<file path="config.mk">
export PLATFORM = asap7
export DESIGN_NAME = mem_stage
export DESIGN_NICKNAME = d
export VERILOG_FILES = /design/src/rtl/mem_stage_pkg.sv /design/src/rtl/mem_req_fsm.sv /design/src/rtl/mem_stage.sv
export SDC_FILE = /design/constraint.sdc
export NUM_CORES = 1
export LEC_CHECK = 0
export BUFFER_PORTS_ARGS = -buffer_cell BUFx4_ASAP7_75t_R
export CAP_MARGIN = 20
export CORE_UTILIZATION = 55
export CORNER = BC
export CTS_CLUSTER_SIZE = 16
export DETAILED_ROUTE_END_ITERATION = 8
export PLACE_DENSITY = 0.83
export SLEW_MARGIN = 20
export SYNTH_ARGS = -nofsm -noshare
export SYNTH_HDL_FRONTEND = slang
export SYNTH_HIERARCHICAL = 1
export SYNTH_MINIMUM_KEEP_SIZE = 0
export SYNTH_SLANG_ARGS = --single-unit
</file>
<file path="constraint.sdc">
# times in ps, capacitances in fF
create_clock -name clk_i -period 585 [get_ports clk_i]
set_clock_uncertainty 5 [all_clocks]
set_input_delay 58.5 -clock clk_i [delete_from_list [all_inputs] [get_ports clk_i]]
set_output_delay 58.5 -clock clk_i [all_outputs]
set_load 1 [all_outputs]
</file>
<file path="src/rtl/mem_stage_pkg.sv">
// Shared types for the MEM stage: FSM state encoding, pipeline register layouts, widths.
package mem_stage_pkg;

    localparam int DATA_W = 32;
    localparam int REG_W  = 5;

    typedef enum logic {IDLE = 1'b0, WAIT = 1'b1} mem_state_e;

    typedef struct packed {
        logic              reg_write;
        logic              mem_to_reg;
        logic              mem_read;
        logic              mem_write;
        logic [DATA_W-1:0] alu;
        logic [DATA_W-1:0] rt_data;
        logic [REG_W-1:0]  dest;
    } exmem_t;

    typedef struct packed {
        logic              reg_write;
        logic              mem_to_reg;
        logic [DATA_W-1:0] alu;
        logic [DATA_W-1:0] rdata;
        logic [REG_W-1:0]  dest;
    } memwb_t;

endpackage

</file>
<file path="src/rtl/mem_req_fsm.sv">
// Data-memory request sequencer: IDLE/WAIT state, timeout counter, stall and
// completion/abort pulses. The request is held for as long as EX/MEM holds a memory op.
module mem_req_fsm
    import mem_stage_pkg::*;
#(
    parameter int unsigned TIMEOUT = 16
) (
    input  logic clk_i,
    input  logic rst_n_i,
    input  logic mem_op_i,
    input  logic ack_i,
    output logic req_o,
    output logic stall_o,
    output logic done_o,
    output logic abort_o
);

    localparam logic [7:0] LAST = 8'(TIMEOUT - 1);

    mem_state_e state;
    logic [7:0] cnt;

    assign req_o   = mem_op_i;
    assign done_o  = req_o & ack_i;
    assign abort_o = req_o & ~ack_i & (cnt == LAST);
    assign stall_o = req_o & ~ack_i & ~abort_o;

    // cnt counts elapsed un-acked request cycles; it is always 0 in IDLE.
    always_ff @(posedge clk_i or negedge rst_n_i) begin
        if (!rst_n_i) begin
            state <= IDLE;
            cnt   <= '0;
        end else begin
            case (state)
                IDLE: begin
                    if (stall_o) begin
                        state <= WAIT;
                        cnt   <= 8'd1;
                    end else begin
                        cnt <= '0;
                    end
                end
                WAIT: begin
                    if (stall_o) begin
                        cnt <= cnt + 8'd1;
                    end else begin
                        state <= IDLE;
                        cnt   <= '0;
                    end
                end
                default: begin
                    state <= IDLE;
                    cnt   <= '0;
                end
            endcase
        end
    end

endmodule

</file>
<file path="src/rtl/mem_stage.sv">
// MEM pipeline stage: EX/MEM and MEM/WB registers around a req/ack data-memory port.
// Optional MEM_ALIGN_CHK_EN drops misaligned accesses and flags them on misalign_o.
module mem_stage
    import mem_stage_pkg::*;
#(
    parameter int unsigned TIMEOUT = 16
) (
    input  logic              clk_i,
    input  logic              rst_n_i,
    input  logic              RegWrite_i,
    input  logic              MemtoReg_i,
    input  logic              MemRead_i,
    input  logic              MemWrite_i,
    input  logic [DATA_W-1:0] ALU_result_i,
    input  logic [DATA_W-1:0] rt_data_i,
    input  logic [REG_W-1:0]  dest_reg_i,
    output logic              dmem_req_o,
    output logic              dmem_we_o,
    output logic [DATA_W-1:0] dmem_addr_o,
    output logic [DATA_W-1:0] dmem_wdata_o,
    input  logic              dmem_ack_i,
    input  logic [DATA_W-1:0] dmem_rdata_i,
    output logic              stall_o,
    output logic [DATA_W-1:0] EXMEM_ALU_o,
    output logic              EXMEM_RegWrite_o,
    output logic [REG_W-1:0]  EXMEM_dest_reg_o,
    output logic              MEMWB_RegWrite_o,
    output logic [REG_W-1:0]  MEMWB_dest_reg_o,
    output logic [DATA_W-1:0] MEMWB_WriteData_o,
    output logic              timeout_o,
    output logic              misalign_o
);

    exmem_t exmem, exmem_d;
    memwb_t memwb, memwb_d;
    logic   mem_op, misal, stall, done, abort, is_read, timeout_q;

    assign exmem_d = '{reg_write: RegWrite_i, mem_to_reg: MemtoReg_i, mem_read: MemRead_i,
                       mem_write: MemWrite_i, alu: ALU_result_i, rt_data: rt_data_i,
                       dest: dest_reg_i};

    always_ff @(posedge clk_i or negedge rst_n_i) begin
        if (!rst_n_i)    exmem <= '0;
        else if (!stall) exmem <= exmem_d;
    end

    assign mem_op  = exmem.mem_read | exmem.mem_write;
    assign is_read = exmem.mem_read & ~exmem.mem_write;

`ifdef MEM_ALIGN_CHK_EN
    logic misalign_q;
    assign misal = mem_op & (exmem.alu[1:0] != 2'b00);

    always_ff @(posedge clk_i or negedge rst_n_i) begin
        if (!rst_n_i)   misalign_q <= 1'b0;
        else if (misal) misalign_q <= 1'b1;
    end
    assign misalign_o = misalign_q;
`else
    assign misal      = 1'b0;
    assign misalign_o = 1'b0;
`endif

    mem_req_fsm #(.TIMEOUT(TIMEOUT)) u_fsm (
        .clk_i   (clk_i),
        .rst_n_i (rst_n_i),
        .mem_op_i(mem_op & ~misal),
        .ack_i   (dmem_ack_i),
        .req_o   (dmem_req_o),
        .stall_o (stall),
        .done_o  (done),
        .abort_o (abort)
    );

    // A stalled cycle pushes a bubble; dropped ops (abort/misaligned) never write back.
    always_comb begin
        memwb_d = '0;
        if (!stall) begin
            memwb_d.reg_write  = exmem.reg_write & ~abort & ~misal;
            memwb_d.mem_to_reg = exmem.mem_to_reg;
            memwb_d.alu        = exmem.alu;
            memwb_d.dest       = exmem.dest;
            memwb_d.rdata      = (is_read & done) ? dmem_rdata_i : '0;
        end
    end

    always_ff @(posedge clk_i or negedge rst_n_i) begin
        if (!rst_n_i) begin
            memwb     <= '0;
            timeout_q <= 1'b0;
        end else begin
            memwb <= memwb_d;
            if (abort) timeout_q <= 1'b1;
        end
    end

    assign stall_o           = stall;
    assign dmem_we_o         = exmem.mem_write;
    assign dmem_addr_o       = {exmem.alu[DATA_W-1:2], 2'b00};
    assign dmem_wdata_o      = exmem.rt_data;
    assign EXMEM_ALU_o       = exmem.alu;
    assign EXMEM_RegWrite_o  = exmem.reg_write;
    assign EXMEM_dest_reg_o  = exmem.dest;
    assign MEMWB_RegWrite_o  = memwb.reg_write;
    assign MEMWB_dest_reg_o  = memwb.dest;
    assign MEMWB_WriteData_o = memwb.mem_to_reg ? memwb.rdata : memwb.alu;
    assign timeout_o         = timeout_q;

endmodule
</file>
<file path="asap7_excerpts/config.mk">
# From asap7/config.mk (excerpt)
# A value set with ?= is a default, which the design's own settings replace.
export DONT_USE_CELLS          = *x1p*_ASAP7* *xp*_ASAP7*
export DONT_USE_CELLS          += SDF* ICG*
export IO_PLACER_H             ?= M4
export IO_PLACER_V             ?= M5
export MIN_ROUTING_LAYER       ?= M2
export MIN_CLK_ROUTING_LAYER   ?= M4
export MAX_ROUTING_LAYER       ?= M7
</file>
<file path="asap7_excerpts/tech.lef">
# From asap7/lef/asap7_tech_1x_201209.lef (excerpt)
LAYER M2
  TYPE ROUTING ;
  DIRECTION HORIZONTAL ;
  WIDTH 0.018 ;
  PITCH 0.045 0.036 ;
END M2
LAYER M3
  TYPE ROUTING ;
  DIRECTION VERTICAL ;
  PITCH 0.036 ;
  WIDTH 0.018 ;
END M3
LAYER M4
  TYPE ROUTING ;
  DIRECTION HORIZONTAL ;
  PITCH 0.048 ;
  WIDTH 0.024 ;
END M4
LAYER M5
  TYPE ROUTING ;
  DIRECTION VERTICAL ;
  PITCH 0.048 ;
  WIDTH 0.024 ;
END M5
LAYER M6
  TYPE ROUTING ;
  DIRECTION HORIZONTAL ;
  PITCH 0.064 ;
  WIDTH 0.032 ;
END M6
LAYER M7
  TYPE ROUTING ;
  DIRECTION VERTICAL ;
  PITCH 0.064 ;
  WIDTH 0.032 ;
  TYPE ROUTING ;
  DIRECTION VERTICAL ;
END M7
# From asap7/lef/asap7sc7p5t_28_R_1x_220121a.lef (excerpt)
SITE asap7sc7p5t
  CLASS CORE ;
  SIZE 0.054 BY 0.270 ;
END asap7sc7p5t
</file>
<file path="asap7_excerpts/setRC.tcl">
# From asap7/setRC.tcl (excerpt)
# Resistance in kohm and capacitance in fF, per um of wire. Final timing uses extracted values instead.
set_layer_rc -layer M2 -resistance 4.62311E-02 -capacitance 1.84542E-01
set_layer_rc -layer M3 -resistance 3.63251E-02 -capacitance 1.53955E-01
set_layer_rc -layer M4 -resistance 2.03083E-02 -capacitance 1.89434E-01
set_layer_rc -layer M5 -resistance 1.93005E-02 -capacitance 1.71593E-01
set_layer_rc -layer M6 -resistance 1.18619E-02 -capacitance 1.76146E-01
set_layer_rc -layer M7 -resistance 1.25311E-02 -capacitance 1.47030E-01
set_wire_rc -signal -resistance 3.23151E-02 -capacitance 1.73323E-01
set_wire_rc -clock -resistance 5.13971E-02 -capacitance 1.44549E-01
</file>
<file path="asap7_excerpts/cells.lib">
/* Parts of the Liberty data used for synthesis and timing (excerpt, values as in the source).
   Cells: for some kinds of gate, the type with the most total area after synthesis of run 1. Some
   cells of the worst setup path after layout of run 1 are included. Some of that path's arcs have
   their delay table, in full. Units and nominal conditions, the same in each file, are given once.
   Everything else is left out. */
/* asap7/lib/NLDM/asap7sc7p5t_INVBUF_RVT_FF_nldm_220122.lib.gz */
library (asap7sc7p5t_INVBUF_RVT_FF_nldm_211120) {
  delay_model : table_lookup;
  capacitive_load_unit (1,ff);
  leakage_power_unit : "1pW";
  time_unit : "1ps";
  voltage_unit : "1V";
  nom_temperature : 0;
  nom_voltage : 0.77;
  operating_conditions (PVT_0P77V_0C) {
    process : 1;
    temperature : 0;
    voltage : 0.77;
  }
  cell (BUFx2_ASAP7_75t_R) {
    area : 0.0729;
    leakage_power () {
      value : 86.9786;
    }
    pin (Y) {
      direction : output;
      function : "A";
    }
    pin (A) {
      direction : input;
      capacitance : 0.577042;
      rise_capacitance : 0.577042;
      fall_capacitance : 0.576706;
    }
  }
}
/* asap7/lib/NLDM/asap7sc7p5t_SIMPLE_RVT_FF_nldm_211120.lib.gz */
library (asap7sc7p5t_SIMPLE_RVT_FF_nldm_250407) {
  lu_table_template (delay_template_7x7) {
    variable_1 : input_net_transition;
    variable_2 : total_output_net_capacitance;
  }
  cell (AND2x2_ASAP7_75t_R) {
    area : 0.08748;
    cell_leakage_power : 91.3895;
    leakage_power () {
      value : 91.3895;
    }
    pin (Y) {
      direction : output;
      function : "(A * B)";
    }
    pin (A) {
      direction : input;
      capacitance : 0.565527;
      rise_capacitance : 0.565527;
      fall_capacitance : 0.554236;
    }
    pin (B) {
      direction : input;
      capacitance : 0.577011;
      rise_capacitance : 0.576139;
      fall_capacitance : 0.577011;
    }
  }
  cell (AND3x2_ASAP7_75t_R) {
    area : 0.10206;
    pin (Y) {
      direction : output;
      function : "(A * B * C)";
      timing () {
        related_pin : "C";
        timing_sense : positive_unate;
        timing_type : combinational;
        cell_fall (delay_template_7x7) {
          index_1 ("5, 10, 20, 40, 80, 160, 320");
          index_2 ("1.44, 2.88, 5.76, 11.52, 23.04, 46.08, 92.16");
          values ( \
            "13.1338, 15.2737, 18.9831, 25.8619, 39.3369, 66.1437, 119.701", \
            "14.8486, 16.9892, 20.7051, 27.597, 41.0761, 67.8715, 121.439", \
            "18.0464, 20.1897, 23.9197, 30.8126, 44.3059, 71.1028, 124.669", \
            "22.7813, 25.0381, 28.8488, 35.7836, 49.2704, 76.087, 129.62", \
            "29.2382, 31.6785, 35.6239, 42.6139, 56.1189, 82.9389, 136.463", \
            "38.1421, 40.8227, 45.052, 52.2219, 65.726, 92.5323, 146.102", \
            "50.6687, 53.7631, 58.4701, 65.9561, 79.6045, 106.368, 159.931" \
          );
        }
      }
    }
    pin (A) {
      direction : input;
      capacitance : 0.654126;
      rise_capacitance : 0.653265;
      fall_capacitance : 0.654126;
    }
    pin (B) {
      direction : input;
      capacitance : 0.612335;
      rise_capacitance : 0.612335;
      fall_capacitance : 0.60135;
    }
    pin (C) {
      direction : input;
      capacitance : 0.645518;
      rise_capacitance : 0.645518;
      fall_capacitance : 0.633676;
    }
  }
  cell (OR3x2_ASAP7_75t_R) {
    area : 0.10206;
    pin (Y) {
      direction : output;
      function : "(A) + (B) + (C)";
      timing () {
        related_pin : "A";
        timing_sense : positive_unate;
        timing_type : combinational;
        cell_fall (delay_template_7x7) {
          index_1 ("5, 10, 20, 40, 80, 160, 320");
          index_2 ("1.44, 2.88, 5.76, 11.52, 23.04, 46.08, 92.16");
          values ( \
            "22.7368, 25.6574, 30.3851, 38.3175, 52.4881, 79.5631, 133.181", \
            "23.9562, 26.8677, 31.597, 39.5291, 53.6926, 80.7688, 134.41", \
            "26.8068, 29.7121, 34.4338, 42.3575, 56.557, 83.638, 137.268", \
            "32.2855, 35.246, 39.9826, 47.9098, 62.1098, 89.1965, 142.821", \
            "40.2805, 43.2826, 48.1743, 56.2906, 70.7073, 97.8667, 151.453", \
            "52.152, 55.3652, 60.4281, 68.5809, 82.9737, 110.359, 164.051", \
            "70.3984, 73.9392, 79.4132, 87.9408, 102.48, 129.606, 183.379" \
          );
        }
      }
    }
    pin (A) {
      direction : input;
      capacitance : 0.654571;
      rise_capacitance : 0.654571;
      fall_capacitance : 0.653536;
    }
    pin (B) {
      direction : input;
      capacitance : 0.613134;
      rise_capacitance : 0.601292;
      fall_capacitance : 0.613134;
    }
    pin (C) {
      direction : input;
      capacitance : 0.643408;
      rise_capacitance : 0.630368;
      fall_capacitance : 0.643408;
    }
  }
}
/* asap7/lib/NLDM/asap7sc7p5t_SEQ_RVT_FF_nldm_220123.lib */
library (asap7sc7p5t_SEQ_RVT_FF_nldm_220123) {
  lu_table_template (delay_template_7x7) {
    variable_1 : input_net_transition;
    variable_2 : total_output_net_capacitance;
  }
  cell (DFFASRHQNx1_ASAP7_75t_R) {
    area : 0.37908;
    leakage_power () {
      value : 190.671;
    }
    pin (QN) {
      direction : output;
      function : "IQN";
      timing () {
        related_pin : "CLK";
        timing_sense : non_unate;
        timing_type : rising_edge;
        cell_fall (delay_template_7x7) {
          index_1 ("5, 10, 20, 40, 80, 160, 320");
          index_2 ("0.72, 1.44, 2.88, 5.76, 11.52, 23.04, 46.08");
          values ( \
            "36.5224, 40.4407, 46.7566, 56.3899, 71.9257, 99.6584, 153.253", \
            "38.0546, 41.9779, 48.2945, 57.9249, 73.4601, 101.169, 154.744", \
            "40.8568, 44.7739, 51.0991, 60.73, 76.2625, 103.966, 157.508", \
            "45.0069, 48.9207, 55.2367, 64.8754, 80.4174, 108.155, 161.747", \
            "50.5199, 54.4289, 60.7485, 70.3828, 85.9414, 113.695, 167.257", \
            "57.7569, 61.6462, 67.9493, 77.5765, 93.1119, 120.851, 174.49", \
            "66.8251, 70.6945, 76.9778, 86.5942, 102.135, 129.85, 183.41" \
          );
        }
      }
    }
    pin (CLK) {
      direction : input;
      capacitance : 0.503152;
      rise_capacitance : 0.503152;
      fall_capacitance : 0.502958;
    }
    pin (D) {
      direction : input;
      capacitance : 0.623429;
      rise_capacitance : 0.623429;
      fall_capacitance : 0.620511;
    }
    pin (RESETN) {
      direction : input;
      capacitance : 0.802909;
      rise_capacitance : 0.802909;
      fall_capacitance : 0.800303;
    }
    pin (SETN) {
      direction : input;
      capacitance : 1.16446;
      rise_capacitance : 1.16211;
      fall_capacitance : 1.16446;
    }
    ff (IQN,IQNN) {
      clear : "!SETN";
      clocked_on : "CLK";
      next_state : "!D";
      preset : "!RESETN";
    }
  }
}
</file>
## Cells and area after synthesis of run 1, for the excerpt's cell types

Cells by type:

| cell | count | area of all instances (um^2) |
|---|---|---|
| DFFASRHQNx1 | 154 | 58.378 |
| AND2x2 | 105 | 9.185 |
| BUFx2 | 120 | 8.748 |
| AND3x2 | 1 | 0.102 |
| OR3x2 | 1 | 0.102 |
| other types (20) | 344 | 26.331 |
| all cells | 725 | 102.847 |

## Cell delays on the worst setup path of the routed design of run 1

Extracted parasitics: loads include the wires, and delays are computed at the effective capacitance, not at the whole load.

| launch | value |
|---|---|
| kind | reg-to-reg |
| launch clock arrival | 60.8 ps |

Arc by arc:

| cell | arc | edge in and out | wire delay to the input (ps) | input slew (ps) | fanout | output load (fF) | cell delay (ps) | arrival at the output (ps) |
|---|---|---|---|---|---|---|---|---|
| DFFASRHQNx1 | CLK -> QN | rise -> fall | 0.0 | 11.6 | 6 | 5.05 | 55.7 | 116.5 |
| OR4x2 | D -> Y | fall -> fall | 0.6 | 39.3 | 3 | 2.66 | 39.1 | 156.1 |
| OR3x2 | A -> Y | fall -> fall | 0.3 | 15.7 | 8 | 6.48 | 33.8 | 190.3 |
| AND3x2 | C -> Y | fall -> fall | 1.0 | 24.0 | 61 | 50.53 | 54.5 | 245.8 |
| BUFx3 | A -> Y | fall -> fall | 33.6 | 176.4 | 54 | 53.78 | 73.5 | 353.0 |
| AND2x2 | B -> Y | fall -> fall | 16.7 | 115.4 | 1 | 0.80 | 33.5 | 403.2 |
| AO21x1 | B -> Y | fall -> fall | 0.1 | 9.1 | 1 | 0.67 | 15.7 | 419.0 |

| end of the path | value |
|---|---|
| data arrival time | 419.0 ps |
| data required time | 635.0 ps |
| path slack | 215.9 ps |

==> results.json, run 1 <==
{
  "ir_drop_v": 0.00281,
  "end_kind": "register",
  "crit_path_max_fanout": 61,
  "wirelength_um": 1990,
  "grt_pass1_wl_um": 3120,
  "first_global_vias": 6388,
  "wl_per_cell_um": 1.77,
  "wl_m2_um": 619,
  "syn_area_per_cell_um2": 0.142,
  "io-pin-count": 253,
  "netlist_area_um2": 103,
  "ant_nets": 0,
  "nets": 1123,
  "dr_wl_m3_um": 890,
  "status": "completed",
  "synth_compound_area_share_pct": 9.75,
  "hold_path_class": "in -> async",
  "synth-seq-cells": 154,
  "synthXorXnorAreaFrac_pct": 0.312,
  "insertion_delay_ps": 61,
  "via_count": 6541,
  "multi_input_area_um2": 28.5,
  "slew_headroom_pct": 34.6,
  "io_buffer_count": 249,
  "vias_per_cell": 5.81,
  "cts_tree": "done",
  "grt_max_degree": 119,
  "hold_viol_final": 0,
  "cellPowerDensity_nw_per_um2": 8080,
  "ff_latch_area_um2": 58.4,
  "cts_made_buffers": 17,
  "cts-resized-gates": 0,
  "die_w_um": 15.7,
  "dr.first_iter.drc_count": 218,
  "reg2reg_to": "EXMEM_ALU_o[22]",
  "cts.clk_slew.worst_paths_ps": 12,
  "syn_to_final_growth_pct": 29.7,
  "period_share_pct": 63.1,
  "maxCapViolCount": 0,
  "synth_fa_ha_area_share_pct": 0,
  "core_area_um2": 184,
  "synth_comb_area_leader": "simple AND/OR/NAND/NOR gates",
  "tns_ps": 0,
  "p_leak_nw": 64.6,
  "synth_warnings": 33,
  "rsz0062_at_grt": "no",
  "initial_core_util_pct": 56.0,
  "r2r_start": "u_fsm/cnt[0]",
  "drive_gt1_share_pct": 42.7,
  "critPathLaunchType": "register",
  "place_congestion": 0.560,
  "cts-htree-levels": 4,
  "crit_path_start": "u_fsm/cnt[0]",
  "p_total_w": 0.00108,
  "synth-simple-area-share_pct": 17.7,
  "setup_viol": 0,
  "dp_hpwl_um": 1470,
  "crit_type": "reg -> reg",
  "drcViolationCount": 0,
  "cts_buffer_depth": 2,
  "grt_use_total_pct": 10.0,
  "synth_cells": 725,
  "wl_m4_um": 316,
  "num_rows": 50,
  "rr_worst_depth": 6,
  "cp.arrival_ps": 419,
  "yosysUniqueCellTypes": 25,
  "ctsRootBufferMaster": "BUFx4",
  "rrSetupSlack_ps": 216,
  "ys_seq_area_share_pct": 56.8,
  "die_area_um2": 246,
  "finalCriticalPeriod_ps": 369,
  "grt_overflow": 0,
  "antennaDiodeCount": 0,
  "dr.pass1.iters": 4,
  "fmax_mhz": 2710,
  "cp.required_ps": 635,
  "drv_slew": 0,
  "die_h_um": 15.7,
  "worst_pin_slew_ps": 209,
  "cts.sinks": 154,
  "num-fill-cells": 944
}
[Yosys cell counts]
master | n | area share, %
DFFASRHQNx1 | 154 | 57
BUFx2 | 120 | 8.5
INVx1 | 114 | 4.8
AND2x2 | 105 | 8.9
AO21x1 | 72 | 6.1
NAND2x1 | 39 | 3.3
NOR2x1 | 39 | 3.3
OA21x2 | 32 | 3.2
BUFx3 | 13 | 1.1
BUFx6f | 6 | 0.85
AND3x1 | 5 | 0.43
AND4x2 | 5 | 0.57
OAI21x1 | 4 | 0.45
OR2x2 | 2 | 0.17
OR2x4 | 2 | 0.23
OR3x1 | 2 | 0.17
TIEHIx1 | 2 | 0.085
XOR2x2 | 2 | 0.31
AND3x2 | 1 | 0.099
INVx2 | 1 | 0.057
OR3x2 | 1 | 0.099
OR3x4 | 1 | 0.13
OR4x2 | 1 | 0.11
OR5x1 | 1 | 0.11
TIELOx1 | 1 | 0.043
[where the power goes]
part / internal (W) / total [W] / switching (W)
clock: 0.000232 / 0.000378 / 0.000146
sequential: 0.000353 / 0.000377 / 0.0000235
combinational: 0.000193 / 0.000323 / 0.000130
[critical path: stages (launching register included)]
cell	delay [ps]
DFFASRHQNx1	56
OR4x2	39
OR3x2	34
AND3x2	55
BUFx3	74
AND2x2	33
AO21x1	16
[cell families (layout without fill, tap and decap cells)]
logic type                count (synthesis)  count (layout)
AOI/OAI and AO/OA                       108             108
xor gates and xnor gates                  2               2
other                                     3             157
DFF                                     154             154
buffers and inverters                   254             400
and+or+nand+nor                         204             204
[stage by stage]
step                hold slack (ps)  util, %  instance area, µm²  std cells  setup slack, ps
floorplan                      30.8        -                 110        879              347
global placement               33.7     69.4                 128       1093              242
detailed placement             34.6     69.4                 128       1093              239
CTS                            6.85     72.2                 133       1122              205
global route                  0.819     72.6                 133       1125              195
finish                         4.50     72.6                 133       1125              216
[final cells by class]
class	instances	area share, %
well taps	100	2.19
clock inverters	4	0.251
inverters	115	3.78
clock buffers	25	3.63
flip-flops and latches	154	43.8
tie cells	157	5.15
multi-input cells	314	21.4
repair buffers	256	19.8
[state kept, by name (all words and copies together), names as in the netlist, 2 cells and up]
name	count
memwb	65
EXMEM_ALU_o	32
dmem_wdata_o	32
u_fsm/cnt	8
EXMEM_dest_reg_o	5
MEMWB_dest_reg_o	5
exmem	2
[metal layers]
layer / share of wire (%) / GRT usage, %
M7: 0 / 0
M6: 0 / 0
M5: 8.2 / 5.28
M4: 16 / 6.51
M3: 45 / 18.6
M2: 31 / 19.7
[placed cells by master, fill, tap and decap left out, types with 2 or more instances in the layout]
master,count
AND2x2,105
AND3x1,5
AND4x2,5
AO21x1,72
BUFx10,16
BUFx12,3
BUFx16f,2
BUFx2,2
BUFx3,4
BUFx4,250
BUFx8,4
DFFASRHQNx1,154
INVx1,114
INVx3,2
NAND2x1,39
NOR2x1,39
OA21x2,32
OAI21x1,4
OR2x2,2
OR2x4,2
OR3x1,2
TIEHIx1,154
TIELOx1,3
XOR2x2,2
[what timing repair did]
action / in CTS / in global routing
setup buffers: 0 / 0
hold buffers: 0 / 1
hold endpoints to repair: 0 / 11
[how the worst max path moves through the flow]
stage                                 end  slack, ps  depth (start not counted)
after floorplan                 memwb[10]        347                          7
after global placement    EXMEM_ALU_o[18]        242                          6
after detailed placement  EXMEM_ALU_o[20]        239                          6
after CTS                         stall_o        205                          4
after global routing              stall_o        195                          4
final                     EXMEM_ALU_o[22]        216                          6
No activity file was read; power rests on OpenSTA's default activity.
==> run 2: changes to the inputs <==
--- a/config.mk
+++ b/config.mk
@@ -7,11 +7,11 @@
 export LEC_CHECK = 0
 export BUFFER_PORTS_ARGS = -buffer_cell BUFx4_ASAP7_75t_R
 export CAP_MARGIN = 20
-export CORE_UTILIZATION = 55
+export CORE_UTILIZATION = 47
 export CORNER = BC
 export CTS_CLUSTER_SIZE = 16
 export DETAILED_ROUTE_END_ITERATION = 8
-export PLACE_DENSITY = 0.83
+export PLACE_DENSITY = 0.76
 export SLEW_MARGIN = 20
 export SYNTH_ARGS = -nofsm -noshare
 export SYNTH_HDL_FRONTEND = slang
==> constraint.sdc (replaced) <==
# times in ps, capacitances in fF
create_clock -name clk_i -period 330 [get_ports clk_i]
set_clock_uncertainty 5 [all_clocks]
set_input_delay 33 -clock clk_i [delete_from_list [all_inputs] [get_ports clk_i]]
set_output_delay 33 -clock clk_i [all_outputs]
set_load 1 [all_outputs]
==> results.json, run 2 (same netlist as run 1, synthesis figures left out) <==
{
  "status": "finished with violations",
  "violations": "setup timing",
  "cts-htree-levels": 4,
  "finalCriticalPeriod_ps": 344,
  "crit_type": "reg -> out",
  "multi_input_area_um2": 28.6,
  "grt.busiest_layer": "M2",
  "layout_common_cells": "BUFx4, BUFx2, DFFASRHQNx1, TIEHIx1, INVx1",
  "top_register": "memwb",
  "cts_made_buffers": 17,
  "end_kind": "output port",
  "ctsRootBufferMaster": "BUFx4",
  "fmax_mhz": 2910,
  "grt_overflow": 0,
  "grtUsagem3_pct": 20.1,
  "cp.arrival_ps": 306,
  "path_buf_inv": 2,
  "first_global_vias": 7530,
  "syn_to_final_growth_pct": 46.5,
  "cts.sinks": 154,
  "grt_max_degree": 114,
  "place_congestion": 0.551,
  "largest_reg_flops": 65,
  "ir_drop_v": 0.00457,
  "cts_buffer_depth": 2,
  "mostFrequentLayoutCell": "BUFx4",
  "grt_pass1_wl_um": 3630,
  "antennaDiodeCount": 0,
  "initial_core_util_pct": 47.8,
  "crit_path_max_fanout": 57,
  "hold_viol_final": 0,
  "worst_pin_slew_ps": 165,
  "num-fill-cells": 1020,
  "use_m4_pct": 4.73,
  "drive_gt1_share_pct": 53.1,
  "setup_viol": 1,
  "core_area_um2": 215,
  "period_share_pct": 104,
  "dr.pass1.iters": 4,
  "io_buffer_count": 249,
  "slew_headroom_pct": 48.4,
  "critPathSlowestCell": "DFFASRHQNx1",
  "vias_per_cell": 5.65,
  "cts_tree": "done",
  "die_h_um": 16.8,
  "grt_use_total_pct": 9.96,
  "ant_nets": 0,
  "die_area_um2": 282,
  "p_leak_nw": 75.5,
  "pre_cts_slack_ps": 53.0,
  "wirelength_um": 2280,
  "dp_hpwl_um": 1490,
  "io-pin-count": 253,
  "maxCapViolCount": 0,
  "crit_chain": "OR4x2 -> OR3x2 -> AND3x4 -> BUFx24 -> BUFx6f",
  "ff_latch_area_um2": 58.4,
  "drcViolationCount": 0,
  "critPathLaunchType": "register",
  "fin_hold_ws_ps": 5.62,
  "cp.required_ps": 292,
  "dr.first_iter.drc_count": 180,
  "nets": 1346,
  "insertion_delay_ps": 62,
  "via_count": 7679,
  "die_w_um": 16.8,
  "drv_slew": 0,
  "cellPowerDensity_nw_per_um2": 13100,
  "critical_path.top_delay_family": "simple AND/OR/NAND/NOR gates",
  "setup_ws_ps": -13.6,
  "use_m2_pct": 20.4,
  "hold_path_class": "in -> reg",
  "num_rows": 54,
  "max_stage_delay_ps": 50,
  "cts.clk_slew.worst_paths_ps": 14,
  "wl_per_cell_um": 1.68
}
==> run 2: worst paths after layout <==
kind	cells after the start	to	from	slack, ps
hold / removal	4	dmem_wdata_o[21]	rt_data_i[21]	6
setup reg to reg	7	EXMEM_ALU_o[29]	u_fsm/cnt[1]	38
setup / recovery	5	stall_o	u_fsm/cnt[1]	-14
max in group asynchronous	5	EXMEM_ALU_o[6]	rst_n_i	236
min in group asynchronous	4	memwb[22]	rst_n_i	9
hold reg to reg	1	memwb[41]	EXMEM_ALU_o[4]	32
==> run 2: final cells by class <==
cell class,instances,share of cell area [%]
timing repair buffer,479,28.7
inverter,115,3.35
tap,108,2.09
clock buffer,22,2.82
tie,157,4.56
clock inverter,10,0.784
multi-input combinational,314,19.0
sequential,154,38.7
==> run 2: worst reg2reg max path, stage by stage, from the launching register on <==
cell and delay [ps]:
DFFASRHQNx1 50, OR4x2 35, OR3x2 32, AND3x4 27
BUFx3 15, INVx2 5, BUFx3 52, AO21x1 55
==> run 2: timing repair <==
action | 4_1_cts | 5_1_grt
endpoints found under the hold margin | 157 | 0
gates cloned | 0 | 1
pin swaps | 0 | 3
setup buffers | 0 | 8
hold buffers | 215 | 0
resized for setup | 2 | 6
endpoints found under the setup margin | 1 | 1
==> run 2: stage by stage <==
step                      util (%)  cells  area [µm²]  total power, W  TNS, ps
after CTS                     69.5   1350         149         0.00197        0
final                         70.1   1359         151         0.00197    -13.6
after floorplan                  -    879         110         0.00105        0
after detailed placement      59.6   1103         128         0.00125        0
after global placement        59.6   1103         128         0.00124        0
after global routing          70.1   1359         151         0.00204    -13.3
==> run 2: power breakdown <==
group,switching [W],internal (W),total [W]
registers,0.0000448,0.000626,0.000671
clock network,0.000291,0.000378,0.000669
logic,0.000247,0.000387,0.000634
==> run 2: layer usage <==
metal	routed length, µm	vias to the layer above
M7	0	-
M6	0	0
M5	127	0
M4	286	151
M3	1120	544
M2	745	4053
M1	-	2931
==> run 3: changes to the inputs <==
==> constraint.sdc (replaced) <==
# times in ps, capacitances in fF
create_clock -name clk_i -period 330 [get_ports clk_i]
set_clock_uncertainty 5 [all_clocks]
set_input_delay 16.5 -clock clk_i [delete_from_list [all_inputs] [get_ports clk_i]]
set_output_delay 16.5 -clock clk_i [all_outputs]
set_load 1 [all_outputs]
==> results.json, run 3 (same netlist as run 1, synthesis figures left out) <==
{
  "critical_path.top_delay_family": "simple AND/OR/NAND/NOR gates",
  "crit_type": "reg -> reg",
  "hold_viol_final": 1,
  "cts-htree-levels": 4,
  "ctsRootBufferMaster": "BUFx4",
  "drv_slew": 0,
  "end_kind": "register",
  "io-pin-count": 253,
  "antennaDiodeCount": 0,
  "cts.clk_slew.worst_paths_ps": 13,
  "multi_input_area_um2": 28.6,
  "die_w_um": 16.8,
  "cp.arrival_ps": 372,
  "worst_pin_slew_ps": 199,
  "num-fill-cells": 966,
  "r2r_start": "u_fsm/cnt[0]",
  "ff_latch_area_um2": 58.4,
  "top_register": "memwb",
  "drive_gt1_share_pct": 57.6,
  "layout_common_cells": "BUFx2, BUFx4, DFFASRHQNx1, TIEHIx1, INVx1",
  "violations": "hold timing",
  "rrSetupSlack_ps": 10,
  "grt_max_degree": 114,
  "dr.pass1.iters": 4,
  "tns_ps": 0,
  "initial_core_util_pct": 47.8,
  "ir_drop_v": 0.00531,
  "finalCriticalPeriod_ps": 320,
  "slew_headroom_pct": 37.7,
  "wirelength_um": 2480,
  "grt_pass1_wl_um": 3570,
  "vias_per_cell": 5.55,
  "hold_path_class": "in -> async",
  "setup_ws_ps": 10.4,
  "path_buf_inv": 2,
  "crit_path_start": "u_fsm/cnt[0]",
  "nets": 1481,
  "core_area_um2": 215,
  "cellPowerDensity_nw_per_um2": 12800,
  "first_global_vias": 7528,
  "num_rows": 54,
  "postCtsSetupBuffers": 0,
  "cts.sinks": 154,
  "die_area_um2": 282,
  "period_share_pct": 96.8,
  "die_h_um": 16.8,
  "grt_overflow": 0,
  "cts_made_buffers": 17,
  "mostFrequentLayoutCell": "BUFx2",
  "ant_nets": 0,
  "crit_path_max_fanout": 113,
  "status": "finished with violations",
  "via_count": 8297,
  "place_congestion": 0.551,
  "fmax_mhz": 3130,
  "largest_reg_flops": 65,
  "rsz0062_at_grt": "yes",
  "syn_to_final_growth_pct": 56.1,
  "dr.first_iter.drc_count": 122,
  "pre_cts_slack_ps": 60.7,
  "cp.required_ps": 382,
  "insertion_delay_ps": 62,
  "reg2reg_to": "EXMEM_ALU_o[27]",
  "io_buffer_count": 249,
  "wl_per_cell_um": 1.66,
  "drcViolationCount": 0,
  "setup_viol": 0,
  "cts_tree": "done",
  "max_stage_delay_ps": 56,
  "crit_chain": "OR4x2 -> OR3x2 -> AND3x2 -> BUFx6f -> AND2x2 -> AO21x1 -> BUFx2",
  "critPathSlowestCell": "DFFASRHQNx1",
  "maxCapViolCount": 0,
  "p_total_w": 0.00205,
  "critPathLaunchType": "register",
  "dp_hpwl_um": 1470,
  "p_leak_nw": 80.6,
  "rr_worst_depth": 7,
  "fin_hold_ws_ps": -0.195,
  "final_util_pct": 74.7,
  "cts_buffer_depth": 2,
  "grt_use_total_pct": 9.84
}
## run 3: cell type report
cell class              count  area share, %
clock buffers              21           2.58
tie cells                 157           4.28
well taps                 108           1.96
inverters                 115           3.14
multi-input cells         314           17.8
flip-flops and latches    154           36.4
clock inverters            11           1.37
repair buffers            614           32.5
## run 3: repair_timing
| action | CTS | global route |
|---|---|---|
| hold buffers | 229 | 128 |
| gates resized for setup | 0 | 1 |
| hold endpoints to repair | 197 | 119 |
| endpoints found under the setup margin | 0 | 1 |
## run 3: where the power goes
| part | total (W) | internal, W | switching, W | leakage (nW) |
|---|---|---|---|---|
| combinational | 0.000700 | 0.000432 | 0.000268 | 58.6 |
| clock | 0.000686 | 0.000377 | 0.000309 | 4.87 |
| sequential | 0.000668 | 0.000626 | 0.0000422 | 17.1 |
| total | 0.00205 | 0.00143 | 0.000619 | 80.6 |
## run 3: per-layer routing
| metal | wire length (µm) | share of wire, % | track usage (%) |
|---|---|---|---|
| M2 | 801 | 32 | 20.1 |
| M7 | 0 | 0 | 0 |
| M3 | 1230 | 50 | 19.4 |
| M4 | 323 | 13 | 5.35 |
| M6 | 0 | 0 | 0 |
| M5 | 121 | 4.9 | 3.87 |
## run 3: tightest hold or removal path, cell delays in order
cell and delay, ps:
BUFx2 10, BUFx2 11, BUFx4 29
## run 3: through the flow
stage	cells	area (µm²)
finish	1494	161
global route	1494	161
CTS	1366	151
detailed placement	1105	128
global placement	1105	128
floorplan	879	110
## run 3: how the worst max path moves through the flow
stage	end	cells after the start	slack [ps]
after floorplan	memwb[10]	7	92
after global placement	dmem_wdata_o[12]	6	60
after detailed placement	dmem_wdata_o[26]	6	61
after CTS	stall_o	5	1
after global routing	stall_o	5	0.6
final	EXMEM_ALU_o[27]	7	10
